$ cat config.mk
export PLATFORM = ihp-sg13g2
export DESIGN_NAME = cic_integrator_bank_flat
export DESIGN_NICKNAME = d
export VERILOG_FILES = /design/src/rtl/cic_integrator_bank_if.sv /design/src/rtl/cic_integrator_bank.sv /design/src/flat_wrapper.sv
export SDC_FILE = /design/constraint.sdc
export NUM_CORES = 1
export LEC_CHECK = 0
export BUFFER_PORTS_ARGS = -buffer_cell sg13g2_buf_2
export CAP_MARGIN = 0
export CORE_MARGIN = 25
export CORE_UTILIZATION = 60
export DETAILED_ROUTE_END_ITERATION = 12
export GPL_TIMING_DRIVEN = 0
export HOLD_SLACK_MARGIN = 0.06
export PLACE_DENSITY = 0.8
export SLEW_MARGIN = 10
export SYNTH_ARGS = -nofsm -noshare
export SYNTH_HDL_FRONTEND = slang
export SYNTH_SLANG_ARGS = --single-unit
$ cat constraint.sdc
create_clock -name clk -period 10.94 [get_ports clk]
set_input_delay 2.188 -clock clk [delete_from_list [all_inputs] [get_ports clk]]
set_output_delay 2.188 -clock clk [all_outputs]
set_load 0.02 [all_outputs]
$ cat src/rtl/cic_integrator_bank_if.sv
// Sample stream bundle for cic_integrator_bank: input samples, backpressure and integrated output.
// The clear line exists only when CIC_INT_CLEAR_EN is defined.
interface cic_integrator_bank_if #(
  parameter int IN_BITS  = 10,
  parameter int OUT_BITS = 22,
  parameter int CH       = 4
);
  localparam int CH_BITS = (CH > 1) ? $clog2(CH) : 1;

  logic [IN_BITS-1:0]  stream_in;
  logic [CH_BITS-1:0]  channel_in;
  logic                valid;
  logic                stall;
  logic                accept;
  logic [OUT_BITS-1:0] stream_out;
  logic [CH_BITS-1:0]  channel_out;
  logic                ready;
`ifdef CIC_INT_CLEAR_EN
  logic                clear;

  modport master (output stream_in, channel_in, valid, stall, clear,
                  input  accept, stream_out, channel_out, ready);
  modport slave  (input  stream_in, channel_in, valid, stall, clear,
                  output accept, stream_out, channel_out, ready);
`else
  modport master (output stream_in, channel_in, valid, stall,
                  input  accept, stream_out, channel_out, ready);
  modport slave  (input  stream_in, channel_in, valid, stall,
                  output accept, stream_out, channel_out, ready);
`endif
endinterface

$ cat src/rtl/cic_integrator_bank.sv
// Time-multiplexed M-stage CIC integrator cascade with CH independent channel states per stage.
// Optional synchronous clear input enabled by defining CIC_INT_CLEAR_EN.
module cic_integrator_bank #(
  parameter int M        = 3,
  parameter int IN_BITS  = 10,
  parameter int OUT_BITS = 22,
  parameter int CH       = 4
) (
  input logic                 clk,
  input logic                 rst,
  cic_integrator_bank_if.slave bus
);
  localparam int CH_BITS = (CH > 1) ? $clog2(CH) : 1;

  function automatic logic [OUT_BITS-1:0] sign_extend(input logic [IN_BITS-1:0] v);
    return OUT_BITS'(signed'(v));
  endfunction

  logic [OUT_BITS-1:0] acc_r  [M][CH];
  logic [OUT_BITS-1:0] data_r [M];
  logic [CH_BITS-1:0]  chan_r [M];
  logic [M-1:0]        vld_r;

  logic [OUT_BITS-1:0] x_s   [M];
  logic [CH_BITS-1:0]  xc_s  [M];
  logic [M-1:0]        xv_s;
  logic [OUT_BITS-1:0] sum_s [M];

  // Stage inputs and per-stage read-modify-write sums (wrapping adds, no saturation)
  always_comb begin
    logic [OUT_BITS-1:0] sel;
    x_s[0]  = sign_extend(bus.stream_in);
    xc_s[0] = bus.channel_in;
    // Out-of-range channel indices are treated as no sample at all
    xv_s[0] = bus.valid && (32'(bus.channel_in) < 32'(CH));
    for (int m = 1; m < M; m++) begin
      x_s[m]  = data_r[m-1];
      xc_s[m] = chan_r[m-1];
      xv_s[m] = vld_r[m-1];
    end
    for (int m = 0; m < M; m++) begin
      sel = '0;
      for (int c = 0; c < CH; c++) begin
        if (xc_s[m] == CH_BITS'(c)) begin
          sel = acc_r[m][c];
        end else begin
          sel = sel;
        end
      end
      sum_s[m] = sel + x_s[m];
    end
  end

  // Accumulator and pipeline state; stall freezes every register
  always_ff @(posedge clk or posedge rst) begin
    if (rst) begin
      for (int m = 0; m < M; m++) begin
        for (int c = 0; c < CH; c++) begin
          acc_r[m][c] <= '0;
        end
        data_r[m] <= '0;
        chan_r[m] <= '0;
      end
      vld_r <= '0;
    end
`ifdef CIC_INT_CLEAR_EN
    else if (bus.clear) begin
      for (int m = 0; m < M; m++) begin
        for (int c = 0; c < CH; c++) begin
          acc_r[m][c] <= '0;
        end
        data_r[m] <= '0;
        chan_r[m] <= '0;
      end
      vld_r <= '0;
    end
`endif
    else if (!bus.stall) begin
      for (int m = 0; m < M; m++) begin
        if (xv_s[m]) begin
          for (int c = 0; c < CH; c++) begin
            if (xc_s[m] == CH_BITS'(c)) begin
              acc_r[m][c] <= sum_s[m];
            end
          end
          data_r[m] <= sum_s[m];
          chan_r[m] <= xc_s[m];
          vld_r[m]  <= 1'b1;
        end else begin
          vld_r[m]  <= 1'b0;
        end
      end
    end
  end

  assign bus.accept      = !bus.stall;
  assign bus.stream_out  = data_r[M-1];
  assign bus.channel_out = chan_r[M-1];
  assign bus.ready       = vld_r[M-1];
endmodule
$ cat src/flat_wrapper.sv
// flat-port wrapper written by rule: the top's interface ports become plain ports
module cic_integrator_bank_flat 
#(
  parameter int M        = 3,
  parameter int IN_BITS  = 10,
  parameter int OUT_BITS = 22,
  parameter int CH       = 4
)
  (clk, rst, bus_stream_in, bus_channel_in, bus_valid, bus_stall, bus_accept, bus_stream_out, bus_channel_out, bus_ready);
  cic_integrator_bank_if #(.IN_BITS(IN_BITS), .OUT_BITS(OUT_BITS), .CH(CH)) bus_i ();
  input logic clk;
  input logic rst;
  input wire logic [$bits(bus_i.stream_in)-1:0] bus_stream_in;
  input wire logic [$bits(bus_i.channel_in)-1:0] bus_channel_in;
  input wire logic [$bits(bus_i.valid)-1:0] bus_valid;
  input wire logic [$bits(bus_i.stall)-1:0] bus_stall;
  output wire logic [$bits(bus_i.accept)-1:0] bus_accept;
  output wire logic [$bits(bus_i.stream_out)-1:0] bus_stream_out;
  output wire logic [$bits(bus_i.channel_out)-1:0] bus_channel_out;
  output wire logic [$bits(bus_i.ready)-1:0] bus_ready;
  assign bus_i.stream_in = bus_stream_in;
  assign bus_i.channel_in = bus_channel_in;
  assign bus_i.valid = bus_valid;
  assign bus_i.stall = bus_stall;
  assign bus_accept = bus_i.accept;
  assign bus_stream_out = bus_i.stream_out;
  assign bus_channel_out = bus_i.channel_out;
  assign bus_ready = bus_i.ready;
  cic_integrator_bank #(.M(M), .IN_BITS(IN_BITS), .OUT_BITS(OUT_BITS), .CH(CH)) u_core (.clk(clk), .rst(rst), .bus(bus_i));
endmodule
==> flow_summary.json, run 1 <==
{
  "status": "complete, no violations",
  "io_pins": 42,
  "critPathLaunchType": "primary input",
  "drc": 0,
  "synth_cells": 1805,
  "arrival_ns": 2.75,
  "hold_viol": 0,
  "slew_headroom": 0.790,
  "clk_latency_ns": 0.32,
  "die_y_um": 282,
  "ys_seq_elements": 339,
  "r2r-end": "u_core.acc_r[64]$_DFFE_PP0P_",
  "post-route-period-util": 0.451,
  "period_minus_slack_ns": 4.94,
  "hpwl_um": 49000,
  "rows": 60,
  "hold_buffers": 0,
  "hold_ws_ns": 0.278,
  "htreeDepth": 3,
  "fp.coreArea_sq_um": 52400,
  "fin_area_sq_um": 36000,
  "yosysUniqueCellTypes": 36,
  "clk_path_buf_depth": 3,
  "total_power_uw": 5430,
  "drtIter0Drc": 848,
  "cp-end-kind": "primary output",
  "dpl_cell_area_sq_um": 33600,
  "cts_sinks": 339,
  "hold_class": "flop to flop",
  "antenna_found_initial": 0,
  "grt_max_degree": 9,
  "ys_seq_area_frac": 0.516,
  "ir_worst_vdd_mv": 2.19,
  "yosys_warnings": 1,
  "synth_top_cell_by_area": "dfrbpq_1",
  "fmax_mhz": 203,
  "skew_ns": 0.00921,
  "ant_nets": 0,
  "wl_um": 64600,
  "crit_path_max_fanout": 7,
  "vias_per_cell": 6.92,
  "initial_core_util": 0.615,
  "synthTopCellsByArea": "dfrbpq_1, o21ai_1, mux4_1",
  "wl_per_cell_um": 31.6,
  "drv_fanout": 0,
  "p_leak_uw": 1.29,
  "grt_usage": 0.104,
  "slew_viol_final": 0,
  "drive_gt1_frac": 0.0670,
  "reg2reg_depth": 18,
  "r2r-start": "u_core.chan_r[2]$_DFFE_PP0P_",
  "rsz0062_at_grt": "no",
  "holdPathStages": 2,
  "p_per_area_nw_per_um2": 151,
  "tightest_slew_ns": 0.525,
  "syn_to_final_growth_pct": 11.9,
  "syn-num-nets": 1821,
  "die_w_um": 282,
  "taps": 0,
  "avgSynthCellArea_sq_um": 17.8,
  "worstPathRequired_ns": 8.75,
  "final-setup-viol-count": 0,
  "synth_top_area_frac": 0.516,
  "maxCapViolCount": 0,
  "nets": 2058,
  "ff2ff_setup_slack_ns": 7.26,
  "grt-ovfl-total": 0,
  "path_class": "primary input to primary output",
  "netlist_area_sq_um": 32200,
  "setup_tns_ns": 0,
  "die_area_sq_um": 79400,
  "hold_end": "u_core.bus.stream_out[3]$_DFFE_PP0P_",
  "cts_tree": "done",
  "cts_resized": 0,
  "place_congestion": 0.453,
  "diodes": 0,
  "grt_pass1_vias": 14359,
  "cts_root_buffer": "buf_8",
  "clk_pin_slew_worst_paths_ns": 0.03,
  "io_buffers": 35,
  "hp-start": "u_core.bus.stream_out[3]$_DFFE_PP0P_",
  "numCtsBuffers": 52,
  "synthFlopType": "dfrbpq_1",
  "drt-pass1-iter-count": 5,
  "grt_pass1_wl_um": 101000,
  "vias": 14160,
  "cts_setup_buffers": 0
}
## cells by family after synthesis
kind of cell | share of synthesized area
AO/OA/AOI/OAI | 0.122
XOR/XNOR | 0.0518
buffers and inverters | 0.0625
flip-flops | 0.516
multiplexers | 0.101
AND/OR/NAND/NOR | 0.147
## cell usage after synthesis (3+ instances only)
master      n
nor2_1     76
buf_2      12
a21oi_2     5
nand4_1     8
or4_1       6
mux2_1     43
and2_1     22
nand2b_1   11
nor2b_1     8
buf_8       6
nor4_1      5
a22oi_1     9
buf_4       7
nand2_1   328
inv_1      36
xor2_1     23
xnor2_1    92
nor3_2      5
dfrbpq_1  339
a21o_1     17
nor4_2      3
mux4_1     65
buf_16      3
nand3_1    41
buf_1     183
nor3_1     26
o21ai_1   330
and4_1      3
a21oi_1    44
or2_1      23
and3_1      9
a221oi_1   10
## placed cells by master (no fill, tap or decap)
cell type	synthesis	final
a21o_1	17	17
buf_4	7	7
xnor2_1	92	92
nand3b_1	2	2
buf_8	6	15
and3_1	9	9
or4_1	6	6
xor2_1	23	23
a22oi_1	9	9
and2_1	22	22
nor2_1	76	76
a21oi_1	44	44
dfrbpq_1	339	339
nand2b_1	11	11
inv_1	36	36
buf_2	12	47
nor2b_1	8	8
or2_1	23	23
nor4_2	3	3
nor3_1	26	26
buf_16	3	52
buf_1	183	331
a21oi_2	5	5
nand4_1	8	8
o21ai_1	330	330
nand2_1	328	328
nor2_2	2	2
and4_1	3	3
a21o_2	1	1
a221oi_1	10	10
nor3_2	5	5
nand3_1	41	41
nor4_1	5	5
or3_1	2	2
mux2_1	43	43
mux4_1	65	65
## where the power goes
| part | internal [uW] | switching, uW | total [uW] |
|---|---|---|---|
| clock network | 707 | 371 | 1080 |
| registers | 2430 | 174 | 2610 |
| logic | 668 | 1080 | 1750 |
| total | 3810 | 1620 | 5430 |
## per-layer routing
layer / up-vias / global-route usage / wire length (um)
Metal1: 6944 / - / -
Metal2: 6804 / 0.249 / 32600
Metal3: 404 / 0.173 / 29800
Metal4: 8 / 0.00133 / 2200
Metal5: - / 0 / 91
## critical path, stage by stage
cell and delay (ns):
buf_1 0.19, inv_1 0.22, buf_2 0.15
## cell type report
cell class              count  area, sq um
plain buffers             211         1820
clock buffers              58         2430
multi-input cells        1219        13600
inverters                  36          196
flip-flops and latches    339        16600
repair buffers            183         1390
fillers                  2296        16300
## through the flow
step           instances  setup slack, ns  utilization
2_1_floorplan       1805             2.83            -
3_3_place_gp        1840            0.826        0.621
3_5_place_dp        1988             5.80        0.642
4_1_cts             2046             6.04        0.688
5_1_grt             2046             5.91        0.688
6_report            2046             6.00        0.688
## registers in the layout (all words and copies together) (netlist names)
name                    count
u_core.vld_r                3
u_core.bus.stream_out      22
u_core.bus.channel_out      2
u_core.chan_r               4
u_core.acc_r              264
u_core.data_r              44
## worst max path at each step
| stage | from | to | slack (ns) |
|---|---|---|---|
| 2_1_floorplan | rst | u_core.acc_r[0]$_DFFE_PP0P_ | 2.83 |
| 3_3_place_gp | rst | u_core.acc_r[230]$_DFFE_PP0P_ | 0.83 |
| 3_5_place_dp | bus_channel_in[0] | u_core.acc_r[197]$_DFFE_PP0P_ | 5.80 |
| 4_1_cts | bus_stall | bus_accept | 6.04 |
| 5_1_grt | bus_channel_in[0] | u_core.acc_r[263]$_DFFE_PP0P_ | 5.91 |
| 6_report | bus_stall | bus_accept | 6.00 |
(Power assumes the default switching activity.)
==> run 2: changes to the inputs <==
--- a/config.mk
+++ b/config.mk
@@ -8,11 +8,11 @@
 export BUFFER_PORTS_ARGS = -buffer_cell sg13g2_buf_2
 export CAP_MARGIN = 0
 export CORE_MARGIN = 25
-export CORE_UTILIZATION = 60
+export CORE_UTILIZATION = 56
 export DETAILED_ROUTE_END_ITERATION = 12
 export GPL_TIMING_DRIVEN = 0
 export HOLD_SLACK_MARGIN = 0.06
-export PLACE_DENSITY = 0.8
+export PLACE_DENSITY = 0.78
 export SLEW_MARGIN = 10
 export SYNTH_ARGS = -nofsm -noshare
 export SYNTH_HDL_FRONTEND = slang
==> constraint.sdc (replaced) <==
create_clock -name clk -period 4.1 [get_ports clk]
set_input_delay 0.82 -clock clk [delete_from_list [all_inputs] [get_ports clk]]
set_output_delay 0.82 -clock clk [all_outputs]
set_load 0.02 [all_outputs]
==> run 2 against run 1 <==
  * Die area up 5.9%
  * Hold slack improved by 0.0027 ns
  * Clock skew up 0.0037 ns
  * Wire length is 2.5% higher
  * Sequential share of layout area hardly changed
  * Via count is 0.52% higher
  * Register-to-register slack worse by 6.8 ns
  * Cell area about the same
  * Critical path depth grew 17
  * Worst setup slack worse by 5.5 ns
  * Critical path type is now flop to flop
  * Largest cell class unchanged
==> flow_summary.json, run 2 (synthesis gave the netlist of run 1 again) <==
{
  "final_cell_mix": "dfrbpq_1, buf_1, o21ai_1",
  "startpoint": "u_core.chan_r[2]$_DFFE_PP0P_",
  "drv_fanout": 0,
  "globalRoutemetal4Util": 0.00192,
  "wl_per_cell_um": 32.4,
  "grt_max_degree": 9,
  "route.metal3.wl_um": 29500,
  "critPathLaunchType": "flop",
  "drt-metal2-wl_um": 34200,
  "seqCellArea_sq_um": 16600,
  "slew_viol_final": 0,
  "cts_resized": 0,
  "vias_per_cell": 6.95,
  "io_buffers": 35,
  "io_pins": 42,
  "total_power_uw": 14600,
  "fp.coreArea_sq_um": 56900,
  "path_class": "flop to flop",
  "rows": 63,
  "cts_root_buffer": "buf_8",
  "dpl_cell_area_sq_um": 33600,
  "p_leak_uw": 1.56,
  "cp_num_buf_inv": 8,
  "multi_input_area_sq_um": 13600,
  "metal2_usage": 0.252,
  "syn_to_final_growth_pct": 11.9,
  "htreeDepth": 3,
  "drive_gt1_frac": 0.0674,
  "slew_headroom": 0.796,
  "antenna_found_initial": 0,
  "route.metal4.wl_um": 2430,
  "grt_pass1_vias": 14242,
  "ant_nets": 0,
  "initial_core_util": 0.566,
  "taps": 0,
  "largest_reg_flops": 264,
  "maxCapViolCount": 0,
  "drt-pass1-iter-count": 4,
  "hold_viol": 0,
  "hold_buffers": 0,
  "diodes": 0,
  "grt-ovfl-total": 0,
  "path_delay_family": "buffers and inverters",
  "clk_path_buf_depth": 3,
  "layoutNonFillerInstCount": 2047,
  "crit_path_max_fanout": 8,
  "tightest_slew_ns": 0.512,
  "hp-start": "u_core.bus.stream_out[14]$_DFFE_PP0P_",
  "regMostFlops": "u_core.acc_r",
  "status": "complete, no violations",
  "numCtsBuffers": 52,
  "fillCellCount": 2715,
  "busiest_layer": "Metal2",
  "placed_cells_incl_taps": 1989,
  "ir_worst_vdd_mv": 11.5,
  "die_y_um": 290,
  "fmax_mhz": 275,
  "final-setup-viol-count": 0,
  "cts_tree": "done",
  "clk_latency_ns": 0.33,
  "grt_usage": 0.101,
  "vias": 14234,
  "nets": 2059,
  "fin_util": 0.633,
  "cp-end-kind": "flop",
  "place_congestion": 0.460,
  "grt_pass1_wl_um": 103000,
  "hpwl_um": 50000,
  "drc": 0,
  "hold_class": "flop to flop",
  "cts_sinks": 339,
  "fin_area_sq_um": 36000,
  "period_minus_slack_ns": 3.64,
  "worstPathRequired_ns": 4.30,
  "p_per_area_nw_per_um2": 404,
  "critical_path.max_stage_delay_ns": 0.41,
  "drtIter0Drc": 921,
  "post-route-period-util": 0.888,
  "wl_um": 66200,
  "r2r-start": "u_core.chan_r[2]$_DFFE_PP0P_",
  "worstPathCellList": "buf_8, buf_1, buf_16, buf_1, mux4_1, xnor2_1, nor4_1, nand3_1, nand3_1, buf_1, nor3_2, o21ai_1, buf_2, a221oi_1, a22oi_1, buf_2, a21o_1, buf_2, nand4_1, nand3_1",
  "skew_ns": 0.0130,
  "cts_setup_buffers": 0,
  "rsz0062_at_grt": "no",
  "die_w_um": 290,
  "layout_commonest_cell": "dfrbpq_1",
  "die_area_sq_um": 84000,
  "clk_pin_slew_worst_paths_ns": 0.03,
  "metal3_usage": 0.160,
  "slowest_stage": "buf_1",
  "arrival_ns": 3.84
}
-- run 2: cell count changes in the layout (fill, tap and decap cells not counted), sizes merged --
| cell | delta |
|---|---|
| buf | +1 |
-- run 2: metal layers --
layer	up-vias	share of wire
Metal3	418	0.44
Metal4	11	0.037
Metal5	-	0.0025
Metal1	6953	-
Metal2	6852	0.52
-- run 2: through the flow --
| step | hold WS (ns) | setup TNS [ns] | setup slack [ns] |
|---|---|---|---|
| detailed placement | 0.274 | 0 | 0.248 |
| global route | 0.291 | 0 | 0.208 |
| CTS | 0.282 | 0 | 0.517 |
| global placement | 0.270 | -294.39 | -0.965 |
| finish | 0.281 | 0 | 0.460 |
| floorplan | 0.260 | 0 | 0.191 |
-- run 2: area by class of cell --
class,instances,share of cell area
Buffer,211,0.0504
Clock buffer,58,0.0675
Inverter,36,0.00549
Multi-Input combinational cell,1219,0.377
Sequential cell,339,0.461
Timing Repair Buffer,184,0.0388
-- run 2: worst paths after layout --
kind	endpoint	slack [ns]	depth (start not counted)
min in group asynchronous	u_core.acc_r[88]$_DFFE_PP0P_	1.13	4
max reg2reg	u_core.bus.stream_out[21]$_DFFE_PP0P_	0.46	20
min	u_core.bus.stream_out[14]$_DFFE_PP0P_	0.28	2
max	u_core.bus.stream_out[21]$_DFFE_PP0P_	0.46	20
min reg2reg	u_core.bus.stream_out[14]$_DFFE_PP0P_	0.28	2
max in group asynchronous	u_core.acc_r[187]$_DFFE_PP0P_	1.95	8
-- run 2: report_power, final --
group	switching [uW]	internal, uW
clock network	981	1890
logic	2960	1780
registers	467	6490
-- run 2: worst reg2reg max path: stages (launching register included) --
cell and delay (ns):
dfrbpq_1 0.19, buf_8 0.10, buf_1 0.41, buf_16 0.19, buf_1 0.39, mux4_1 0.38
xnor2_1 0.16, nor4_1 0.22, nand3_1 0.14, nand3_1 0.09, buf_1 0.13, nor3_2 0.07
o21ai_1 0.12, buf_2 0.12, a221oi_1 0.08, a22oi_1 0.16, buf_2 0.15, a21o_1 0.11
buf_2 0.10, nand4_1 0.13, nand3_1 0.07
==> run 3: changes to the inputs <==
--- a/config.mk
+++ b/config.mk
@@ -12,7 +12,7 @@
 export DETAILED_ROUTE_END_ITERATION = 12
 export GPL_TIMING_DRIVEN = 0
 export HOLD_SLACK_MARGIN = 0.06
-export PLACE_DENSITY = 0.78
+export PLACE_DENSITY = 0.89
 export SLEW_MARGIN = 10
 export SYNTH_ARGS = -nofsm -noshare
 export SYNTH_HDL_FRONTEND = slang
==> run 3 against run 2 <==
  * Sequential power hardly changed
  * Global-route usage increased by 0.17 points
  * Clock skew barely moved
  * Highest routed layer unchanged
  * Largest power group unchanged
==> flow_summary.json, run 3 (synthesis gave the netlist of run 1 again) <==
{
  "final-setup-viol-count": 0,
  "total_power_uw": 14700,
  "grt_pass1_vias": 14306,
  "hold_ws_ns": 0.280,
  "syn_to_final_growth_pct": 11.9,
  "slew_headroom": 0.780,
  "die_w_um": 290,
  "status": "complete, no violations",
  "die_y_um": 290,
  "crit_end": "u_core.acc_r[235]$_DFFE_PP0P_",
  "startpoint": "bus_channel_in[0]",
  "regMostFlops": "u_core.acc_r",
  "antenna_found_initial": 0,
  "cts_sinks": 339,
  "drt-pass1-iter-count": 5,
  "hp-start": "u_core.bus.stream_out[2]$_DFFE_PP0P_",
  "hold_viol": 0,
  "crit_path_max_fanout": 8,
  "htreeDepth": 3,
  "fin_util": 0.633,
  "io_buffers": 35,
  "place_congestion": 0.490,
  "grt_usage": 0.103,
  "cts_setup_buffers": 0,
  "grt_max_degree": 9,
  "layout_commonest_cell": "dfrbpq_1",
  "initial_core_util": 0.566,
  "tightest_slew_ns": 0.552,
  "reg2reg_depth": 19,
  "cts_tree": "done",
  "r2r-end": "u_core.acc_r[87]$_DFFE_PP0P_",
  "slew_viol_final": 0,
  "clk_path_buf_depth": 3,
  "io_pins": 42,
  "post-route-period-util": 0.875,
  "ff2ff_setup_slack_ns": 0.54,
  "vias": 14863,
  "hpwl_um": 50000,
  "p_leak_uw": 1.60,
  "ant_nets": 0,
  "wl_per_cell_um": 33.0,
  "arrival_ns": 3.77,
  "rsz0062_at_grt": "no",
  "hold_buffers": 0,
  "drtIter0Drc": 1401,
  "p_per_area_nw_per_um2": 407,
  "maxCapViolCount": 0,
  "dpl_cell_area_sq_um": 33600,
  "metal3_usage": 0.142,
  "fp.coreArea_sq_um": 56900,
  "vias_per_cell": 7.26,
  "drc": 0,
  "taps": 0,
  "die_area_sq_um": 84000,
  "cts_resized": 0,
  "fmax_mhz": 279,
  "fillCellCount": 2544,
  "cts_root_buffer": "buf_8",
  "drive_gt1_frac": 0.0674,
  "final_cell_mix": "dfrbpq_1, buf_1, o21ai_1",
  "hold_class": "flop to flop",
  "metal2_usage": 0.273,
  "period_minus_slack_ns": 3.59,
  "cp-end-kind": "flop",
  "diodes": 0,
  "worstPathRequired_ns": 4.28,
  "busiest_layer": "Metal2",
  "grt_pass1_wl_um": 105000,
  "critPathLaunchType": "primary input",
  "skew_ns": 0.0132,
  "globalRoutemetal4Util": 0.0121,
  "r2r-start": "u_core.chan_r[2]$_DFFE_PP0P_",
  "wl_um": 67500,
  "numCtsBuffers": 52,
  "nets": 2058,
  "clk_latency_ns": 0.33,
  "rows": 63,
  "ir_worst_vdd_mv": 6.63,
  "clk_pin_slew_worst_paths_ns": 0.03,
  "drv_fanout": 0,
  "fin_area_sq_um": 36000,
  "grt-ovfl-total": 0,
  "path_class": "primary input to flop",
  "largest_reg_flops": 264
}
==> run 3: area by class of cell <==
type / count / area, sq um / area share
inverters: 36 / 198 / 0.00549
multi-input cells: 1219 / 13600 / 0.377
plain buffers: 211 / 1820 / 0.0504
flip-flops and latches: 339 / 16600 / 0.461
clock buffers: 58 / 2430 / 0.0676
repair buffers: 183 / 1390 / 0.0386
==> run 3: how the worst min path moves through the flow <==
stage          cells past startpoint                               endpoint
2_1_floorplan                      2   u_core.bus.stream_out[0]$_DFFE_PP0P_
3_3_place_gp                       2  u_core.bus.stream_out[11]$_DFFE_PP0P_
3_5_place_dp                       2  u_core.bus.stream_out[19]$_DFFE_PP0P_
4_1_cts                            2  u_core.bus.stream_out[11]$_DFFE_PP0P_
5_1_grt                            2  u_core.bus.stream_out[11]$_DFFE_PP0P_
6_report                           2   u_core.bus.stream_out[2]$_DFFE_PP0P_
==> run 3: per-stage QoR <==
| stage | instances | setup WS (ns) | setup TNS (ns) |
|---|---|---|---|
| 2_1_floorplan | 1805 | 0.191 | 0 |
| 4_1_cts | 2046 | 0.546 | 0 |
| 3_3_place_gp | 1840 | -0.940 | -278.47 |
| 6_report | 2046 | 0.515 | 0 |
| 3_5_place_dp | 1988 | 0.320 | 0 |
| 5_1_grt | 2046 | 0.327 | 0 |
==> run 3: where the power goes <==
part	switching (uW)	internal, uW
sequential	488	6490
combinational	3040	1780
clock	989	1890
==> run 3: critical path: stages <==
cell and delay (ns):
buf_4 0.09, buf_8 0.08, buf_1 0.32, mux4_1 0.37, a221oi_1 0.15, buf_4 0.15, nor3_2 0.05, nor3_2 0.17
a221oi_1 0.15, nor3_2 0.20, nor2_2 0.09, buf_8 0.09, buf_1 0.18, nor4_2 0.30, a22oi_1 0.14, xor2_1 0.29
o21ai_1 0.14
==> run 3: metal layers <==
metal | share of wire | wire [um]
Metal5 | 0.00076 | 51
Metal2 | 0.51 | 34600
Metal4 | 0.094 | 6370
Metal3 | 0.39 | 26400
